The PDK used here is IHP SG13G2 with a modified .lib file: the timing, capacitance and power values were changed, while the .lef, .gds and wire RC files are unchanged. All results below are for the modified .lib, and differ from what the original PDK gives.

<file path="config.mk">
export PLATFORM = ihp-sg13g2
export DESIGN_NAME = ad9361_samp_gate
export DESIGN_NICKNAME = d
export VERILOG_FILES = /design/src/rtl/ad9361_samp_gate.sv
export SDC_FILE = /design/constraint.sdc
export NUM_CORES = 2
export LEC_CHECK = 0
export ABC_CLOCK_PERIOD_IN_PS = 4700
export BUFFER_PORTS_ARGS = -buffer_cell sg13g2_buf_4
export CORE_MARGIN = 20
export CORE_UTILIZATION = 45
export CTS_BUF_LIST = sg13g2_buf_4 sg13g2_buf_8 sg13g2_buf_16
export DETAILED_ROUTE_END_ITERATION = 10
export LIB_FILES = /design/modified/sg13g2_stdcell_typ_1p20V_25C.lib
export PLACE_DENSITY = 0.67
export SYNTH_ARGS = -nofsm -noshare
export SYNTH_HDL_FRONTEND = slang
export SYNTH_SLANG_ARGS = --single-unit
</file>
<file path="constraint.sdc">
create_clock -name clk -period 4.7 [get_ports clk]
set_input_delay 0.47 -clock clk [delete_from_list [all_inputs] [get_ports clk]]
set_output_delay 0.47 -clock clk [all_outputs]
set_load 0.02 [all_outputs]
</file>
<file path="src/rtl/ad9361_samp_gate.sv">
// Per-channel signal-presence gate for the AD9361 receive path: |I|+|Q| boxcar
// average drives a hysteresis/hang FSM that gates a fixed-latency I/Q delay line.
module ad9361_samp_gate #(
  parameter int NUM_CHAN           = 4,
  parameter int DATA_WIDTH         = 12,
  parameter int NUM_DELAY          = 24,
  parameter int LOG2_FILTER_LENGTH = 4,
  parameter int HANG_CYCLES        = 16,
  localparam int MW = DATA_WIDTH + 1,
  localparam int SW = MW + LOG2_FILTER_LENGTH
) (
  input  logic                           clk,
  input  logic                           rst_n,
  input  logic                           bypass,
  input  logic [MW-1:0]                  thresh_on,
  input  logic [MW-1:0]                  thresh_off,
  input  logic [NUM_CHAN-1:0]            valid_in,
  input  logic [NUM_CHAN*DATA_WIDTH-1:0] data_i_in,
  input  logic [NUM_CHAN*DATA_WIDTH-1:0] data_q_in,
  output logic [NUM_CHAN-1:0]            valid_out,
  output logic [NUM_CHAN*DATA_WIDTH-1:0] data_i_out,
  output logic [NUM_CHAN*DATA_WIDTH-1:0] data_q_out,
  output logic [NUM_CHAN-1:0]            gate_open
);

  localparam int FL = 1 << LOG2_FILTER_LENGTH;
  localparam int HW = (HANG_CYCLES > 1) ? $clog2(HANG_CYCLES) : 1;
  localparam logic [HW-1:0] HANG_LAST = HW'(HANG_CYCLES - 1);

  typedef enum logic [1:0] {
    ST_IDLE = 2'd0,
    ST_OPEN = 2'd1,
    ST_HANG = 2'd2
  } state_t;

  // Closing never uses a level above the opening level, so hysteresis cannot invert.
  logic [MW-1:0] thresh_off_eff;
  assign thresh_off_eff = (thresh_off < thresh_on) ? thresh_off : thresh_on;

  genvar n;
  generate
    for (n = 0; n < NUM_CHAN; n++) begin : g_chan
      logic [DATA_WIDTH-1:0] i_in, q_in;
      logic [MW-1:0]         i_ext, q_ext, abs_i, abs_q;
      logic [MW-1:0]         mag_d, mag_q;
      logic                  mag_vld_d, mag_vld_q;
      logic [FL-1:0][MW-1:0] hist_d, hist_q;
      logic [SW-1:0]         sum_d, sum_q, avg;
      logic                  sum_vld_d, sum_vld_q;
      state_t                state_d, state_q;
      logic [HW-1:0]         cnt_d, cnt_q;
      logic [NUM_DELAY-2:0]                 dv_d, dv_q;
      logic [NUM_DELAY-2:0][DATA_WIDTH-1:0] di_d, di_q, dq_d, dq_q;
      logic                  vo_d, vo_q;
      logic [DATA_WIDTH-1:0] io_d, io_q, qo_d, qo_q;

      assign i_in  = data_i_in[n*DATA_WIDTH +: DATA_WIDTH];
      assign q_in  = data_q_in[n*DATA_WIDTH +: DATA_WIDTH];
      // One extra bit so |-2^(W-1)| is representable without wrapping.
      assign i_ext = {i_in[DATA_WIDTH-1], i_in};
      assign q_ext = {q_in[DATA_WIDTH-1], q_in};
      assign abs_i = i_in[DATA_WIDTH-1] ? (~i_ext + MW'(1)) : i_ext;
      assign abs_q = q_in[DATA_WIDTH-1] ? (~q_ext + MW'(1)) : q_ext;
      assign avg   = sum_q >> LOG2_FILTER_LENGTH;

      always_comb begin
        mag_d     = abs_i + abs_q;
        mag_vld_d = valid_in[n];
        sum_vld_d = mag_vld_q;
        hist_d    = hist_q;
        sum_d     = sum_q;
        // Filter only ages on valid samples; idle gaps leave the average frozen.
        if (mag_vld_q) begin
          hist_d = {hist_q[FL-2:0], mag_q};
          sum_d  = sum_q + SW'(mag_q) - SW'(hist_q[FL-1]);
        end

        state_d = state_q;
        cnt_d   = cnt_q;
        if (sum_vld_q) begin
          case (state_q)
            ST_IDLE: if (avg >= SW'(thresh_on)) state_d = ST_OPEN;
            ST_OPEN: begin
              if (avg < SW'(thresh_off_eff)) begin
                state_d = ST_HANG;
                cnt_d   = '0;
              end
            end
            ST_HANG: begin
              if (avg >= SW'(thresh_on))  state_d = ST_OPEN;
              else if (cnt_q == HANG_LAST) state_d = ST_IDLE;
              else                         cnt_d   = cnt_q + HW'(1);
            end
            default: state_d = ST_IDLE;
          endcase
        end

        dv_d = {dv_q[NUM_DELAY-3:0], valid_in[n]};
        di_d = {di_q[NUM_DELAY-3:0], i_in};
        dq_d = {dq_q[NUM_DELAY-3:0], q_in};
        // Gate against the state that will be visible alongside this output.
        vo_d = dv_q[NUM_DELAY-2] & ((state_d != ST_IDLE) | bypass);
        io_d = di_q[NUM_DELAY-2];
        qo_d = dq_q[NUM_DELAY-2];
      end

      always_ff @(posedge clk) begin
        if (!rst_n) begin
          mag_q     <= '0;
          mag_vld_q <= 1'b0;
          hist_q    <= '0;
          sum_q     <= '0;
          sum_vld_q <= 1'b0;
          state_q   <= ST_IDLE;
          cnt_q     <= '0;
          dv_q      <= '0;
          di_q      <= '0;
          dq_q      <= '0;
          vo_q      <= 1'b0;
          io_q      <= '0;
          qo_q      <= '0;
        end else begin
          mag_q     <= mag_d;
          mag_vld_q <= mag_vld_d;
          hist_q    <= hist_d;
          sum_q     <= sum_d;
          sum_vld_q <= sum_vld_d;
          state_q   <= state_d;
          cnt_q     <= cnt_d;
          dv_q      <= dv_d;
          di_q      <= di_d;
          dq_q      <= dq_d;
          vo_q      <= vo_d;
          io_q      <= io_d;
          qo_q      <= qo_d;
        end
      end

      assign valid_out[n]                             = vo_q;
      assign data_i_out[n*DATA_WIDTH +: DATA_WIDTH]   = io_q;
      assign data_q_out[n*DATA_WIDTH +: DATA_WIDTH]   = qo_q;
      assign gate_open[n]                             = (state_q != ST_IDLE);
    end
  endgenerate

endmodule

</file>
<file path="ihp-sg13g2_excerpts/config.mk">
# From ihp-sg13g2/config.mk (excerpt)
# A value set with ?= is a default, which the design's own settings replace.
export DONT_USE_CELLS += \
sg13g2_lgcp_1 \
sg13g2_sighold \
sg13g2_slgcp_1 \
sg13g2_dfrbp_2
export MIN_ROUTING_LAYER    ?= Metal2
export MAX_ROUTING_LAYER    ?= Metal5
</file>
<file path="ihp-sg13g2_excerpts/tech.lef">
# From ihp-sg13g2/lef/sg13g2_tech.lef (excerpt)
LAYER Metal1
  TYPE ROUTING ;
  DIRECTION HORIZONTAL ;
  PITCH 0.42 ;
  WIDTH 0.16 ;
END Metal1
LAYER Metal2
  TYPE ROUTING ;
  DIRECTION VERTICAL ;
  PITCH 0.48 ;
  WIDTH 0.20 ;
END Metal2
LAYER Metal3
  TYPE ROUTING ;
  DIRECTION HORIZONTAL ;
  PITCH 0.42 ;
  WIDTH 0.20 ;
END Metal3
LAYER Metal4
  TYPE ROUTING ;
  DIRECTION VERTICAL ;
  PITCH 0.48 ;
  WIDTH 0.20 ;
END Metal4
LAYER Metal5
  TYPE ROUTING ;
  DIRECTION HORIZONTAL ;
  PITCH 0.42 ;
  WIDTH 0.20 ;
END Metal5
# From ihp-sg13g2/lef/sg13g2_stdcell.lef (excerpt)
SITE CoreSite
  CLASS CORE ;
  SIZE 0.48 BY 3.78 ;
END CoreSite
</file>
<file path="ihp-sg13g2_excerpts/setRC.tcl">
# From ihp-sg13g2/setRC.tcl (excerpt)
# Resistance in kohm and capacitance in pF, per um of wire. Final timing uses extracted values instead.
set_layer_rc -layer Metal2 -resistance 2.53519E-03 -capacitance 1.69121E-04
set_layer_rc -layer Metal3 -resistance 1.54329E-03 -capacitance 1.82832E-04
set_layer_rc -layer Metal4 -resistance 6.31424E-04 -capacitance 1.66454E-04
set_layer_rc -layer Metal5 -resistance 6.84051E-04 -capacitance 8.57431E-05
set_wire_rc -signal -resistance 2.07259E-03 -capacitance 1.73072E-04
set_wire_rc -clock -resistance 2.48603E-03 -capacitance 1.44812E-04
</file>
<file path="ihp-sg13g2_excerpts/modified/cells.lib">
/* modified .lib (not the original values) */
/* An excerpt, not the whole library; the values are the modified ones that the flow read. Cells:
   for some kinds of gate, the type with the most total area after synthesis. Some cells of the
   worst setup path after layout are included. Delay tables are given for some arcs of that path,
   cut to the rows and columns near its slews and loads. Where several tables fit an arc's edges,
   the slowest sets its delay; tables that set no delay on this path are left out. Further tables
   are examples, with their first few index points only. Everything else is left out. */
/* /design/modified/sg13g2_stdcell_typ_1p20V_25C.lib (modified) */
library (sg13g2_stdcell_typ_1p20V_25C) {
  delay_model : table_lookup;
  capacitive_load_unit (1,pf);
  leakage_power_unit : "1pW";
  time_unit : "1ns";
  voltage_unit : "1V";
  nom_voltage : 1.2;
  power_lut_template (POWER_7x7ds1) {
    variable_1 : input_transition_time;
    variable_2 : total_output_net_capacitance;
  }
  lu_table_template (TIMING_DELAY_7x7ds1) {
    variable_1 : input_net_transition;
    variable_2 : total_output_net_capacitance;
  }
  power_lut_template (passive_POWER_7x1ds1) {
    variable_1 : input_transition_time;
  }
  cell (sg13g2_a21oi_1) {
    area : 9.072;
    cell_leakage_power : 70.9757;
    pin (Y) {
      direction : "output";
      function : "!((A1*A2)+B1)";
      max_capacitance : 0.3;
    }
    pin (A1) {
      direction : "input";
      capacitance : 0.00253169;
      rise_capacitance : 0.00250817;
      fall_capacitance : 0.00255521;
    }
    pin (A2) {
      direction : "input";
      capacitance : 0.00256157;
      rise_capacitance : 0.00260049;
      fall_capacitance : 0.00252265;
    }
    pin (B1) {
      direction : "input";
      capacitance : 0.00241776;
      rise_capacitance : 0.00247699;
      fall_capacitance : 0.00235854;
    }
  }
  cell (sg13g2_a22oi_1) {
    area : 10.8486;
    pin (Y) {
      direction : "output";
      function : "!((A1*A2)+(B1*B2))";
      max_capacitance : 0.3;
      timing () {
        related_pin : "B2";
        timing_sense : negative_unate;
        timing_type : combinational;
        when : "(A1 * !A2)";
        cell_rise (TIMING_DELAY_7x7ds1) {
          index_1 ("0.0186, 0.0966, 0.174");
          index_2 ("0.001, 0.0234");
          values ( \
            "0.0298148, 0.110588", \
            "0.0467982, 0.132158", \
            "0.0575841, 0.152725" \
          );
        }
      }
    }
    pin (A1) {
      direction : "input";
      capacitance : 0.00260703;
      rise_capacitance : 0.00258768;
      fall_capacitance : 0.00262639;
    }
    pin (A2) {
      direction : "input";
      capacitance : 0.00260038;
      rise_capacitance : 0.00264353;
      fall_capacitance : 0.00255724;
    }
    pin (B1) {
      direction : "input";
      capacitance : 0.00255181;
      rise_capacitance : 0.00266704;
      fall_capacitance : 0.00243659;
    }
    pin (B2) {
      direction : "input";
      capacitance : 0.00253293;
      rise_capacitance : 0.00258618;
      fall_capacitance : 0.00247968;
    }
  }
  cell (sg13g2_and2_1) {
    area : 9.072;
    cell_leakage_power : 55.044;
    pin (X) {
      direction : "output";
      function : "(A*B)";
      max_capacitance : 0.3;
      timing () {
        related_pin : "A";
        timing_sense : positive_unate;
        timing_type : combinational;
        cell_fall (TIMING_DELAY_7x7ds1) {
          index_1 ("0.0186, 0.0966");
          index_2 ("0.001, 0.0234, 0.039");
          values ( \
            "0.0360835, 0.0718707, 0.0942221", \
            "0.05756, 0.0942394, 0.116681" \
          );
        }
      }
      internal_power () {
        related_pin : "B";
        rise_power (POWER_7x7ds1) {
          index_1 ("0.0186, 0.0966, 0.174");
          index_2 ("0.001, 0.0234, 0.039");
          values ( \
            "0.00460884, 0.00484622, 0.00484761", \
            "0.00446344, 0.00467593, 0.00473275", \
            "0.00443695, 0.00461408, 0.00463458" \
          );
        }
      }
    }
    pin (A) {
      direction : "input";
      capacitance : 0.00195777;
      rise_capacitance : 0.00195916;
      fall_capacitance : 0.00195637;
    }
    pin (B) {
      direction : "input";
      capacitance : 0.00195281;
      rise_capacitance : 0.00199391;
      fall_capacitance : 0.00191171;
    }
  }
  cell (sg13g2_buf_1) {
    area : 7.2576;
    cell_leakage_power : 87.1504;
    pin (X) {
      direction : "output";
      function : "A";
      max_capacitance : 0.3;
      timing () {
        related_pin : "A";
        timing_sense : positive_unate;
        timing_type : combinational;
        cell_rise (TIMING_DELAY_7x7ds1) {
          index_1 ("0.0186, 0.0966, 0.174");
          index_2 ("0.001, 0.0234, 0.039");
          values ( \
            "0.0367787, 0.0853331, 0.117579", \
            "0.061401, 0.110429, 0.142727", \
            "0.0768031, 0.126376, 0.158614" \
          );
        }
      }
    }
    pin (A) {
      direction : "input";
      capacitance : 0.00192388;
      rise_capacitance : 0.00194882;
      fall_capacitance : 0.00189894;
    }
  }
  cell (sg13g2_dfrbpq_1) {
    area : 48.9888;
    cell_leakage_power : 209.312;
    pin (Q) {
      direction : "output";
      function : "IQ";
      max_capacitance : 0.3;
      timing () {
        related_pin : "CLK";
        timing_sense : non_unate;
        timing_type : rising_edge;
        cell_rise (TIMING_DELAY_7x7ds1) {
          index_1 ("0.0186, 0.0966");
          index_2 ("0.001, 0.0234");
          values ( \
            "0.167254, 0.237065", \
            "0.207455, 0.277881" \
          );
        }
      }
    }
    pin (CLK) {
      direction : "input";
      capacitance : 0.00254811;
      rise_capacitance : 0.0027318;
      fall_capacitance : 0.00233379;
      internal_power () {
        rise_power (passive_POWER_7x1ds1) {
          index_1 ("0.0186, 0.0966, 0.174");
          values ( \
            "0.00740136, 0.00714254, 0.00716022" \
          );
        }
      }
    }
    pin (D) {
      direction : "input";
      capacitance : 0.00130605;
      rise_capacitance : 0.00129677;
      fall_capacitance : 0.00131534;
    }
    pin (RESET_B) {
      direction : "input";
      capacitance : 0.00467973;
      rise_capacitance : 0.00468886;
      fall_capacitance : 0.00467211;
    }
    ff (IQ,IQN) {
      clear : "RESET_B'";
      clocked_on : "CLK";
      next_state : "D";
    }
  }
  cell (sg13g2_inv_1) {
    area : 5.4432;
    cell_leakage_power : 30.8716;
    pin (Y) {
      direction : "output";
      function : "!(A)";
      max_capacitance : 0.3;
      timing () {
        related_pin : "A";
        timing_sense : negative_unate;
        timing_type : combinational;
        cell_rise (TIMING_DELAY_7x7ds1) {
          index_1 ("0.0186, 0.0966, 0.174");
          index_2 ("0.001, 0.0234, 0.039");
          values ( \
            "0.0125445, 0.0517871, 0.0781636", \
            "0.0242984, 0.0777012, 0.105129", \
            "0.0301702, 0.0982283, 0.128855" \
          );
        }
      }
    }
    pin (A) {
      direction : "input";
      capacitance : 0.00326889;
      rise_capacitance : 0.00332789;
      fall_capacitance : 0.00320991;
    }
  }
  cell (sg13g2_mux2_1) {
    area : 18.144;
    cell_leakage_power : 110.853;
    pin (X) {
      direction : "output";
      function : "(!S*A0)+(S*A1)";
      max_capacitance : 0.3;
      timing () {
        related_pin : "S";
        timing_sense : negative_unate;
        timing_type : combinational;
        when : "(A0 * !A1)";
        cell_rise (TIMING_DELAY_7x7ds1) {
          index_1 ("0.0186, 0.0966, 0.174");
          index_2 ("0.001, 0.0234");
          values ( \
            "0.0993833, 0.158931", \
            "0.128022, 0.18766", \
            "0.145833, 0.205448" \
          );
        }
      }
    }
    pin (A0) {
      direction : "input";
      capacitance : 0.00236347;
      rise_capacitance : 0.00239956;
      fall_capacitance : 0.00232737;
    }
    pin (A1) {
      direction : "input";
      capacitance : 0.00245192;
      rise_capacitance : 0.00248787;
      fall_capacitance : 0.00241597;
    }
    pin (S) {
      direction : "input";
      capacitance : 0.00429276;
      rise_capacitance : 0.0043321;
      fall_capacitance : 0.00425343;
    }
  }
  cell (sg13g2_nand2_1) {
    area : 7.2576;
    cell_leakage_power : 64.9965;
    pin (Y) {
      direction : "output";
      function : "!(A*B)";
      max_capacitance : 0.3;
      internal_power () {
        related_pin : "B";
        rise_power (POWER_7x7ds1) {
          index_1 ("0.0186, 0.0966, 0.174");
          index_2 ("0.001, 0.0234, 0.039");
          values ( \
            "0.00126598, 0.00136173, 0.00134571", \
            "0.00116697, 0.00127338, 0.00127676", \
            "0.00124248, 0.00123336, 0.00125745" \
          );
        }
      }
    }
    pin (A) {
      direction : "input";
      capacitance : 0.0023376;
      rise_capacitance : 0.00237139;
      fall_capacitance : 0.00230382;
    }
    pin (B) {
      direction : "input";
      capacitance : 0.00241228;
      rise_capacitance : 0.00250778;
      fall_capacitance : 0.00231676;
    }
  }
  cell (sg13g2_nand4_1) {
    area : 10.8864;
    pin (Y) {
      direction : "output";
      function : "!(A*B*C*D)";
      max_capacitance : 0.3;
      timing () {
        related_pin : "C";
        timing_sense : negative_unate;
        timing_type : combinational;
        cell_fall (TIMING_DELAY_7x7ds1) {
          index_1 ("0.0186, 0.0966");
          index_2 ("0.001, 0.0234, 0.039");
          values ( \
            "0.0570166, 0.185122, 0.273327", \
            "0.0754848, 0.206713, 0.295219" \
          );
        }
      }
    }
    pin (A) {
      direction : "input";
      capacitance : 0.00232553;
      rise_capacitance : 0.002351;
      fall_capacitance : 0.00230006;
    }
    pin (B) {
      direction : "input";
      capacitance : 0.00243838;
      rise_capacitance : 0.00251665;
      fall_capacitance : 0.00236009;
    }
    pin (C) {
      direction : "input";
      capacitance : 0.00245355;
      rise_capacitance : 0.00254212;
      fall_capacitance : 0.00236497;
    }
    pin (D) {
      direction : "input";
      capacitance : 0.00242947;
      rise_capacitance : 0.00252823;
      fall_capacitance : 0.00233071;
    }
  }
  cell (sg13g2_nor2_1) {
    area : 7.2576;
    cell_leakage_power : 45.6079;
    pin (Y) {
      direction : "output";
      function : "!(A+B)";
      max_capacitance : 0.3;
    }
    pin (A) {
      direction : "input";
      capacitance : 0.00334475;
      rise_capacitance : 0.0033134;
      fall_capacitance : 0.0033761;
    }
    pin (B) {
      direction : "input";
      capacitance : 0.00321097;
      rise_capacitance : 0.00329205;
      fall_capacitance : 0.00312987;
    }
  }
  cell (sg13g2_nor2_2) {
    area : 10.8864;
    pin (Y) {
      direction : "output";
      function : "!(A+B)";
      max_capacitance : 0.3;
      timing () {
        related_pin : "A";
        timing_sense : negative_unate;
        timing_type : combinational;
        cell_fall (TIMING_DELAY_7x7ds1) {
          index_1 ("0.174, 0.3294, 0.6408");
          index_2 ("0.001, 0.0234, 0.039");
          values ( \
            "0.039746, 0.0754664, 0.0926623", \
            "0.0517512, 0.101139, 0.123944", \
            "0.0678894, 0.137661, 0.169883" \
          );
        }
      }
    }
    pin (A) {
      direction : "input";
      capacitance : 0.00638365;
      rise_capacitance : 0.00633336;
      fall_capacitance : 0.00643394;
    }
    pin (B) {
      direction : "input";
      capacitance : 0.00616475;
      rise_capacitance : 0.00632623;
      fall_capacitance : 0.00600326;
    }
  }
  cell (sg13g2_o21ai_1) {
    area : 9.072;
    cell_leakage_power : 92.4472;
    pin (Y) {
      direction : "output";
      function : "!((A1+A2)*B1)";
      max_capacitance : 0.3;
      timing () {
        related_pin : "B1";
        timing_sense : negative_unate;
        timing_type : combinational;
        when : "(!A1 * A2)";
        cell_fall (TIMING_DELAY_7x7ds1) {
          index_1 ("0.0966, 0.174, 0.3294");
          index_2 ("0.001, 0.0234, 0.039");
          values ( \
            "0.0338703, 0.108837, 0.15189", \
            "0.0411553, 0.131114, 0.177087", \
            "0.0504758, 0.165466, 0.219302" \
          );
        }
      }
    }
    pin (A1) {
      direction : "input";
      capacitance : 0.00296696;
      rise_capacitance : 0.00304848;
      fall_capacitance : 0.00288545;
    }
    pin (A2) {
      direction : "input";
      capacitance : 0.00293973;
      rise_capacitance : 0.00310424;
      fall_capacitance : 0.00277522;
    }
    pin (B1) {
      direction : "input";
      capacitance : 0.00282447;
      rise_capacitance : 0.00290367;
      fall_capacitance : 0.00274528;
    }
  }
  cell (sg13g2_or2_1) {
    area : 9.072;
    cell_leakage_power : 67.788;
    pin (X) {
      direction : "output";
      function : "(A+B)";
      max_capacitance : 0.3;
    }
    pin (A) {
      direction : "input";
      capacitance : 0.00259219;
      rise_capacitance : 0.00258227;
      fall_capacitance : 0.0026021;
    }
    pin (B) {
      direction : "input";
      capacitance : 0.00241198;
      rise_capacitance : 0.00246641;
      fall_capacitance : 0.00235753;
    }
  }
  cell (sg13g2_or3_1) {
    area : 12.7008;
    pin (X) {
      direction : "output";
      function : "(A+B+C)";
      max_capacitance : 0.3;
      timing () {
        related_pin : "B";
        timing_sense : positive_unate;
        timing_type : combinational;
        cell_fall (TIMING_DELAY_7x7ds1) {
          index_1 ("0.0186, 0.0966, 0.174");
          index_2 ("0.001, 0.0234");
          values ( \
            "0.14348, 0.227465", \
            "0.175025, 0.25931", \
            "0.198429, 0.284487" \
          );
        }
      }
    }
    pin (A) {
      direction : "input";
      capacitance : 0.00272394;
      rise_capacitance : 0.00273505;
      fall_capacitance : 0.00271284;
    }
    pin (B) {
      direction : "input";
      capacitance : 0.00265401;
      rise_capacitance : 0.0026926;
      fall_capacitance : 0.00261542;
    }
    pin (C) {
      direction : "input";
      capacitance : 0.00252323;
      rise_capacitance : 0.00262436;
      fall_capacitance : 0.00242212;
    }
  }
  cell (sg13g2_tiehi) {
    area : 7.2576;
    cell_leakage_power : 41.8076;
    pin (L_HI) {
      direction : "output";
      function : "1";
    }
  }
  cell (sg13g2_xnor2_1) {
    area : 14.5152;
    cell_leakage_power : 89.5928;
    pin (Y) {
      direction : "output";
      function : "!(A^B)";
      max_capacitance : 0.3;
    }
    pin (A) {
      direction : "input";
      capacitance : 0.00432878;
      rise_capacitance : 0.00435433;
      fall_capacitance : 0.00430322;
    }
    pin (B) {
      direction : "input";
      capacitance : 0.003918;
      rise_capacitance : 0.0039344;
      fall_capacitance : 0.0039016;
    }
  }
  cell (sg13g2_xor2_1) {
    area : 14.5152;
    pin (X) {
      direction : "output";
      function : "(A^B)";
      max_capacitance : 0.3;
      timing () {
        related_pin : "B";
        timing_sense : positive_unate;
        timing_type : combinational;
        when : "!A";
        cell_rise (TIMING_DELAY_7x7ds1) {
          index_1 ("0.0966, 0.174");
          index_2 ("0.001, 0.0234");
          values ( \
            "0.110423, 0.246309", \
            "0.132567, 0.268532" \
          );
        }
      }
    }
    pin (A) {
      direction : "input";
      capacitance : 0.00442386;
      rise_capacitance : 0.00447651;
      fall_capacitance : 0.0043712;
    }
    pin (B) {
      direction : "input";
      capacitance : 0.00395442;
      rise_capacitance : 0.00401691;
      fall_capacitance : 0.00389193;
    }
  }
}
</file>
Results with the modified .lib:
; After elaboration in Yosys (flattened, before gate mapping)
; Index checks and enable logic that the tools add are counted.
[totals]
reg_bits = 3384
in_bits = 129
output_inout_bits = 104
wordCells = 430
[op_classes]
n_addsub = 24
magnitude_cmp = 9
eq_ne = 24
muxes = 49
n_bitwise = 16
reduce_logical = 20
[op_table]
columns = op, count
row1 = $mux 13, 9
row2 = $add 13x1->13 const B, 8
row3 = $not 13->13, 8
row4 = $add 17x13->17, 4
row5 = $sub 17x13->17, 4
row6 = $lt 13x13->1, 5
row7 = $add 13x13->13, 4
row8 = $ge 13x13->1, 4
row9 = $mux 4, 12
row10 = $mux 2, 20
row11 = $pmux 4 s2, 4
row12 = $ne 2x2->1 const B, 12
row13 = $pmux 2 s3, 4
row14 = $reduce_bool 2->1, 12
row15 = $reduce_and 5->1, 4
row16 = $add 4x1->4 const B, 4
row17 = $eq 4x4->1 const B, 4
row18 = $eq 2x1->1 const B, 4
row19 = $eq 2x2->1 const B, 4
row20 = $logic_not 2->1, 4
row21 = $and 1x1->1, 4
row22 = $or 1x1->1, 4

; Depth between registers and ports, before layout
[depth]
depth_word = 9
ltp_mapped = 24
depth_no_buf = 15

; Worst setup path before layout
; No wires, ideal clock.
[synth_path]
path_kind = register to register
startpoint = reg g_chan[2].mag_q[0]
endpoint = reg g_chan[2].sum_q[16]
setup_time_ps = 124
t_arrival_ps = 1800
t_required_ps = 4576
slack_ps = 2775
stages_incl_launch_ff = 25
n_path_buf = 9
synth_period_minus_slack_ps = 1925
cell_sequence = dfrbpq_1 buf_4 nor2b_1 buf_4 a21o_1 a221oi_1 buf_2 a21oi_1 o21ai_1 buf_2 a21o_2 buf_8 nand4_1 buf_2 and4_1 buf_8 or3_2 buf_8 and2_2 a221oi_1 buf_2 nor4_1 nor3_2 mux2_1 mux2_1
[synth_between]
elab_chain_cells = 2
[synth_lines]
columns = element, line
row1 = start: declaration, 45  ; logic [MW-1:0] mag_d, mag_q;
row2 = start signal: assignment, 123  ; mag_q <= mag_d;
row3 = $add 17x13->17, 75  ; sum_d = sum_q + SW'(mag_q) - SW'(hist_q[FL-1]);
row4 = $sub 17x13->17, 75
row5 = end signal: assignment, 126  ; sum_q <= sum_d;
row6 = end: declaration, 48  ; logic [SW-1:0] sum_d, sum_q, avg;
; No other way between the ends.
; A chain may end at the register's enable or synchronous reset.

; Final worst setup path
[layout_path]
startpoint = reg g_chan[3].hist_q[198] (netlist bit)
endpoint = reg g_chan[3].sum_q[13]
[layout_between]
elab_chain_cells = 1
[layout_lines]
columns = element, line
row1 = start: declaration, 47  ; logic [FL-1:0][MW-1:0] hist_d, hist_q;
row2 = start signal: assignment, 125  ; hist_q <= hist_d;
row3 = $sub 17x13->17, 75
row4 = end signal: assignment, 126
row5 = end: declaration, 48
; No other way between the ends.

; Cells and area after synthesis, for the excerpt's cell types
[synth_cells_by_type]
columns = cell_type, count, total_area_um2
row1 = dfrbpq_1, 3376, 165386.2
row2 = and2_1, 2455, 22271.8
row3 = nand2_1, 1891, 13724.1
row4 = a21oi_1, 990, 8981.3
row5 = buf_1, 911, 6611.7
row6 = xnor2_1, 249, 3614.3
row7 = nor2_1, 340, 2467.6
row8 = o21ai_1, 232, 2104.7
row9 = xor2_1, 73, 1059.6
row10 = mux2_1, 49, 889.1
row11 = a22oi_1, 77, 835.3
row12 = inv_1, 133, 723.9
row13 = or2_1, 55, 499.0
row14 = nand4_1, 23, 250.4
row15 = or3_1, 11, 139.7
row16 = nor2_2, 2, 21.8
row17 = tiehi, 1, 7.3
row18 = types not in the excerpt (26), 711, 7892.6
row19 = total, 11579, 237480.3

; Cell delays on the worst setup path of the routed design
; With extracted wires. A load is pins plus wire; the timer also models wire resistance, so a delay can differ from the table's value at that load.
[layout_path_start]
path_kind = register to register
launch_clock_arrival_ns = 0.3341
[layout_arcs]
columns = cell_type, arc, edge_in_out, input_wire_delay_ns, input_transition_ns, fanout, output_load_pF, arc_delay_ns
row1 = dfrbpq_1, CLK -> Q, rise -> rise, 0.0000, 0.0179, 4, 0.0174, 0.2178
row2 = xnor2_1, A -> Y, rise -> rise, 0.0002, 0.0839, 2, 0.0110, 0.1437
row3 = xor2_1, B -> X, rise -> rise, 0.0001, 0.1264, 4, 0.0190, 0.2281
row4 = nor2_2, A -> Y, rise -> fall, 0.0003, 0.1873, 5, 0.0198, 0.0717
row5 = or3_1, B -> X, fall -> fall, 0.0002, 0.0479, 1, 0.0035, 0.1646
row6 = a221oi_1, B2 -> Y, fall -> rise, 0.0000, 0.0394, 4, 0.0251, 0.2012
row7 = nor4_1, B -> Y, rise -> fall, 0.0005, 0.2233, 1, 0.0087, 0.0777
row8 = nor4_2, A -> Y, fall -> rise, 0.0001, 0.0506, 7, 0.0407, 0.2262
row9 = o21ai_1, B1 -> Y, rise -> fall, 0.0016, 0.2433, 3, 0.0116, 0.0928
row10 = and2_1, A -> X, fall -> fall, 0.0002, 0.0751, 3, 0.0120, 0.0695
row11 = a22oi_1, B2 -> Y, fall -> rise, 0.0001, 0.0302, 3, 0.0123, 0.0733
row12 = nand4_1, C -> Y, rise -> fall, 0.0002, 0.0832, 1, 0.0075, 0.1099
row13 = nand3_1, C -> Y, fall -> rise, 0.0001, 0.0864, 4, 0.0324, 0.1144
row14 = mux2_2, S -> X, rise -> fall, 0.0008, 0.1085, 1, 0.0052, 0.1753
row15 = mux2_1, S -> X, fall -> rise, 0.0000, 0.0342, 1, 0.0028, 0.1098
[layout_capture]
t_arrival_ns = 2.4144
t_required_ns = 4.9154
slack_ns = 2.5010

Results with the modified .lib:
==> Flow_metrics.wiki <==
{| class="wikitable"
! Metric !! Value
|-
| CTS Root Buffer Type || sg13g2_buf_16
|-
| Synthesized netlist cell count || 11579
|-
| Slew of the pin with the lowest slew margin || 0.3660 ns
|-
| Area of the core region || 524300 sq um
|-
| Total CTS buffers || 491
|-
| Unrepaired setup endpoints after global routing || no
|-
| Portion of total power attributed to sequential cells || 54.5%
|-
| Maximum clock rate || 454.8 MHz
|-
| Area growth from synthesis to layout || 20.99%
|-
| Final setup violation count || 0
|-
| Flop and latch count out of synthesis || 3376
|-
| Status || finished with violations
|-
| Mean area per synthesized cell || 20.51 sq um
|-
| I/O pin total || 233
|-
| Initial antenna violation count || 8
|-
| Pre-Repair DR Iteration Count || 5
|-
| Worst-case headroom to the max-slew limit || 85.40%
|-
| Yosys warning total || 1
|-
| Largest vdd supply drop || 10740 uV
|-
| Tapcells || 0
|-
| Worst path slowest cell || sg13g2_xor2_1
|-
| Power per Cell Area || 172.0 nW/um^2
|-
| Setup Crit Path Kind || reg2reg
|-
| H-tree lvl count || 6
|-
| Fraction of layout instances using a drive strength above 1 || 4.953%
|-
| Post-detailed-route via-to-cell ratio || 4.773
|-
| Remaining design rule violation count || 0
|-
| Fraction of the cycle the final worst path needs || 46.79%
|-
| Count of cells resized by post-cts repair || 0
|-
| Final hold viol count || 0
|-
| Final Wtd Congestion || 0.4868
|-
| Sw Ratio || 20.54%
|-
| Critical Path Source Type || flop
|-
| Internal power of the cells || 39.25 mW
|-
| Share of the yosys chip area belonging to registers || 69.64%
|-
| Endpoint kind of the worst setup timing path || flop
|-
| Delay of the slowest cell on the worst path || 0.23 ns
|-
| Sum Neg Setup Slack || 0 ns
|-
| Total number of nets in the final design || 15711
|-
| Standby leakage power || 11300 nW
|-
| Critical Path AT || 2.41 ns
|-
| DP Wirelength || 224100 um
|-
| Metal3 wirelength from detailed routing || 117200 um
|-
| Number of buffers and inverters on the critical path || 0
|-
| Number of routed nets with antenna violations || 0
|-
| Total Routing Usage GR || 6.590%
|-
| Global-route wire length before repair || 494600 um
|-
| Commonest register cell after synthesis || sg13g2_dfrbpq_1
|-
| Number of core rows || 191
|-
| Source-to-sink clock delay at the later pin of the worst-skew pair || 0.34 ns
|-
| Highest fanout seen on the critical path || 7
|-
| Amount of wire on Metal4 after detailed routing || 6087 um
|-
| Synth unique cells || 43
|-
| Routed wirelength normalized by instance count || 19.54 um
|-
| Total number of vias || 74501
|-
| Clock Skew || 0.01307 ns
|-
| Highest signal layer in the routed design || Metal5
|-
| Routed WL || 304900 um
|-
| Die H || 766.5 um
|-
| Total Die Area || 587500 sq um
|-
| Overall Power || 49.41 mW
|-
| Via count of the first global-routing pass || 76971
|-
| Mapped Area || 237500 sq um
|-
| Part of the total power dissipated in the clock network || 38.2%
|-
| Post-route Metal2 wirelength || 181600 um
|-
| # port buffers || 232
|-
| Largest net degree at the start of global routing || 17
|-
| Fin. max-slew vios || 0
|-
| Starting DRC count in detailed routing || 2902
|-
| Top library cells by usage in the layout, fill and taps aside || sg13g2_dfrbpq_1 (3376), sg13g2_tiehi (3376), sg13g2_and2_1 (2455)
|-
| Violated checks || max-fanout violations
|-
| Die X || 766.5 um
|-
| Period minus WS final || 2.199 ns
|-
| Worst path required time || 4.92 ns
|-
| Combinational cell fraction of total power || 7.4%
|-
| Path category of the worst min-delay check || reg2reg
|-
| Initial Utilization || 45.29%
|-
| CP delay by family, top || simple AND/OR/NAND/NOR gates
|-
| Number of hold-repair buffers added at the cts stage || 0
|-
| Net switching power figure || 10.15 mW
|-
| Remaining global-route overflow || 0
|-
| Cell-by-cell trace of the critical path || xnor2_1, xor2_1, nor2_2, or3_1, a221oi_1, nor4_1, nor4_2, o21ai_1, and2_1, a22oi_1, nand4_1, nand3_1, mux2_2, mux2_1
|-
| Max Cap Viol || 0
|-
| TritonCTS clock tree || done
|-
| Clk buf depth || 4
|-
| Number of clock sinks || 3376
|-
| Clock edge transition at the registers on the reported setup and hold paths || 0.02 ns
|-
| Pins over their fanout limit || 4
|-
| Number of setup buffers added after CTS || 0
|}
[per-stage QoR]
| stage | cell area [sq um] | util (%) | hold WS (ns) | setup WS [ns] | cells |
|---|---|---|---|---|---|
| final | 287300 | 54.80 | 0.2347 | 2.501 | 15609 |
| after floorplan | 262000 | - | 0.2285 | 2.775 | 14954 |
| after detailed placement | 263900 | 50.32 | 0.2346 | 2.278 | 15089 |
| after CTS | 287300 | 54.80 | 0.03807 | 2.486 | 15606 |
| after global placement | 263900 | 50.32 | 0.2339 | 2.266 | 15089 |
| after global routing | 287300 | 54.80 | 0.04316 | 2.257 | 15606 |
[synth_stat cells, types with 3 or more instances]
master | n | area, sq um
sg13g2_a22oi_1 | 77 | 835.3
sg13g2_a21oi_1 | 990 | 8981
sg13g2_buf_2 | 58 | 526.2
sg13g2_or2_1 | 55 | 499.0
sg13g2_nor4_1 | 19 | 206.8
sg13g2_or4_1 | 3 | 43.55
sg13g2_buf_4 | 17 | 246.8
sg13g2_a21oi_2 | 3 | 43.55
sg13g2_o21ai_1 | 232 | 2105
sg13g2_and4_1 | 9 | 130.6
sg13g2_nand3b_1 | 23 | 292.1
sg13g2_inv_1 | 133 | 723.9
sg13g2_buf_8 | 20 | 471.7
sg13g2_dfrbpq_1 | 3376 | 165400
sg13g2_xor2_1 | 73 | 1060
sg13g2_nand2_1 | 1891 | 13720
sg13g2_buf_1 | 911 | 6612
sg13g2_and3_1 | 14 | 177.8
sg13g2_nand4_1 | 23 | 250.4
sg13g2_mux2_1 | 49 | 889.1
sg13g2_or3_1 | 11 | 139.7
sg13g2_buf_16 | 6 | 272.2
sg13g2_a221oi_1 | 59 | 856.4
sg13g2_nor2_1 | 340 | 2468
sg13g2_mux2_2 | 4 | 79.83
sg13g2_nor2b_1 | 165 | 1497
sg13g2_a21o_1 | 45 | 571.5
sg13g2_xnor2_1 | 249 | 3614
sg13g2_nor3_1 | 65 | 589.7
sg13g2_and2_1 | 2455 | 22270
sg13g2_nand2b_1 | 123 | 1116
sg13g2_nand3_1 | 64 | 580.6
[cell families after synthesis]
kind of cell	synth area share [%]
compound gates	5.646
xor+xnor	1.968
buf+inv	3.731
flops	69.64
mux	0.4080
other cells	0.003056
simple gates	18.60
[power by group through the flow]
stage	Combinational (mW)	Clock, mW	Sequential (mW)
floorplan	3.19	0	26.7
global placement	3.52	0	27.1
detailed placement	3.58	0	27.1
CTS	3.61	19.3	26.9
global route	4.17	20.3	27.0
finish	3.64	18.9	26.9
[per-layer routing]
metal,vias up,GRT usage [%]
Metal5,-,0
Metal2,29753,17.46
Metal4,4,0.1109
Metal1,43980,-
Metal3,764,9.525
[cell type report]
type,count,area (sq um)
flip-flops and latches,3376,165400
fillers,27313,237000
tie cells,3376,24500
multi-input cells,7056,63230
clock buffers,517,23450
diodes,3,16.33
repair buffers,1147,10010
inverters,134,731.2
[worst paths after layout]
| path | start | end | slack (ns) | cells after the start |
|---|---|---|---|---|
| setup / recovery | g_chan[3].hist_q[198] | g_chan[3].sum_q[13] | 2.50 | 14 |
| hold reg to reg | g_chan[1].dq_d[188] | g_chan[1].dq_d[200] | 0.23 | 1 |
| hold / removal | g_chan[1].dq_d[188] | g_chan[1].dq_d[200] | 0.23 | 1 |
| setup reg to reg | g_chan[3].hist_q[198] | g_chan[3].sum_q[13] | 2.50 | 14 |
[flip-flops by register name, summed over array words and instances, names as in the netlist]
signal	count
g_chan.qo_d	48
g_chan.dq_d	1056
g_chan.io_d	48
g_chan.di_d	1056
g_chan.io_q	48
g_chan.sum_q	68
g_chan.dv_q	92
g_chan.hist_q	832
g_chan.state_q	8
g_chan.vo_q	4
g_chan.qo_q	48
g_chan.cnt_q	16
g_chan.mag_q	52
No activity file was read; power rests on OpenSTA's default activity.
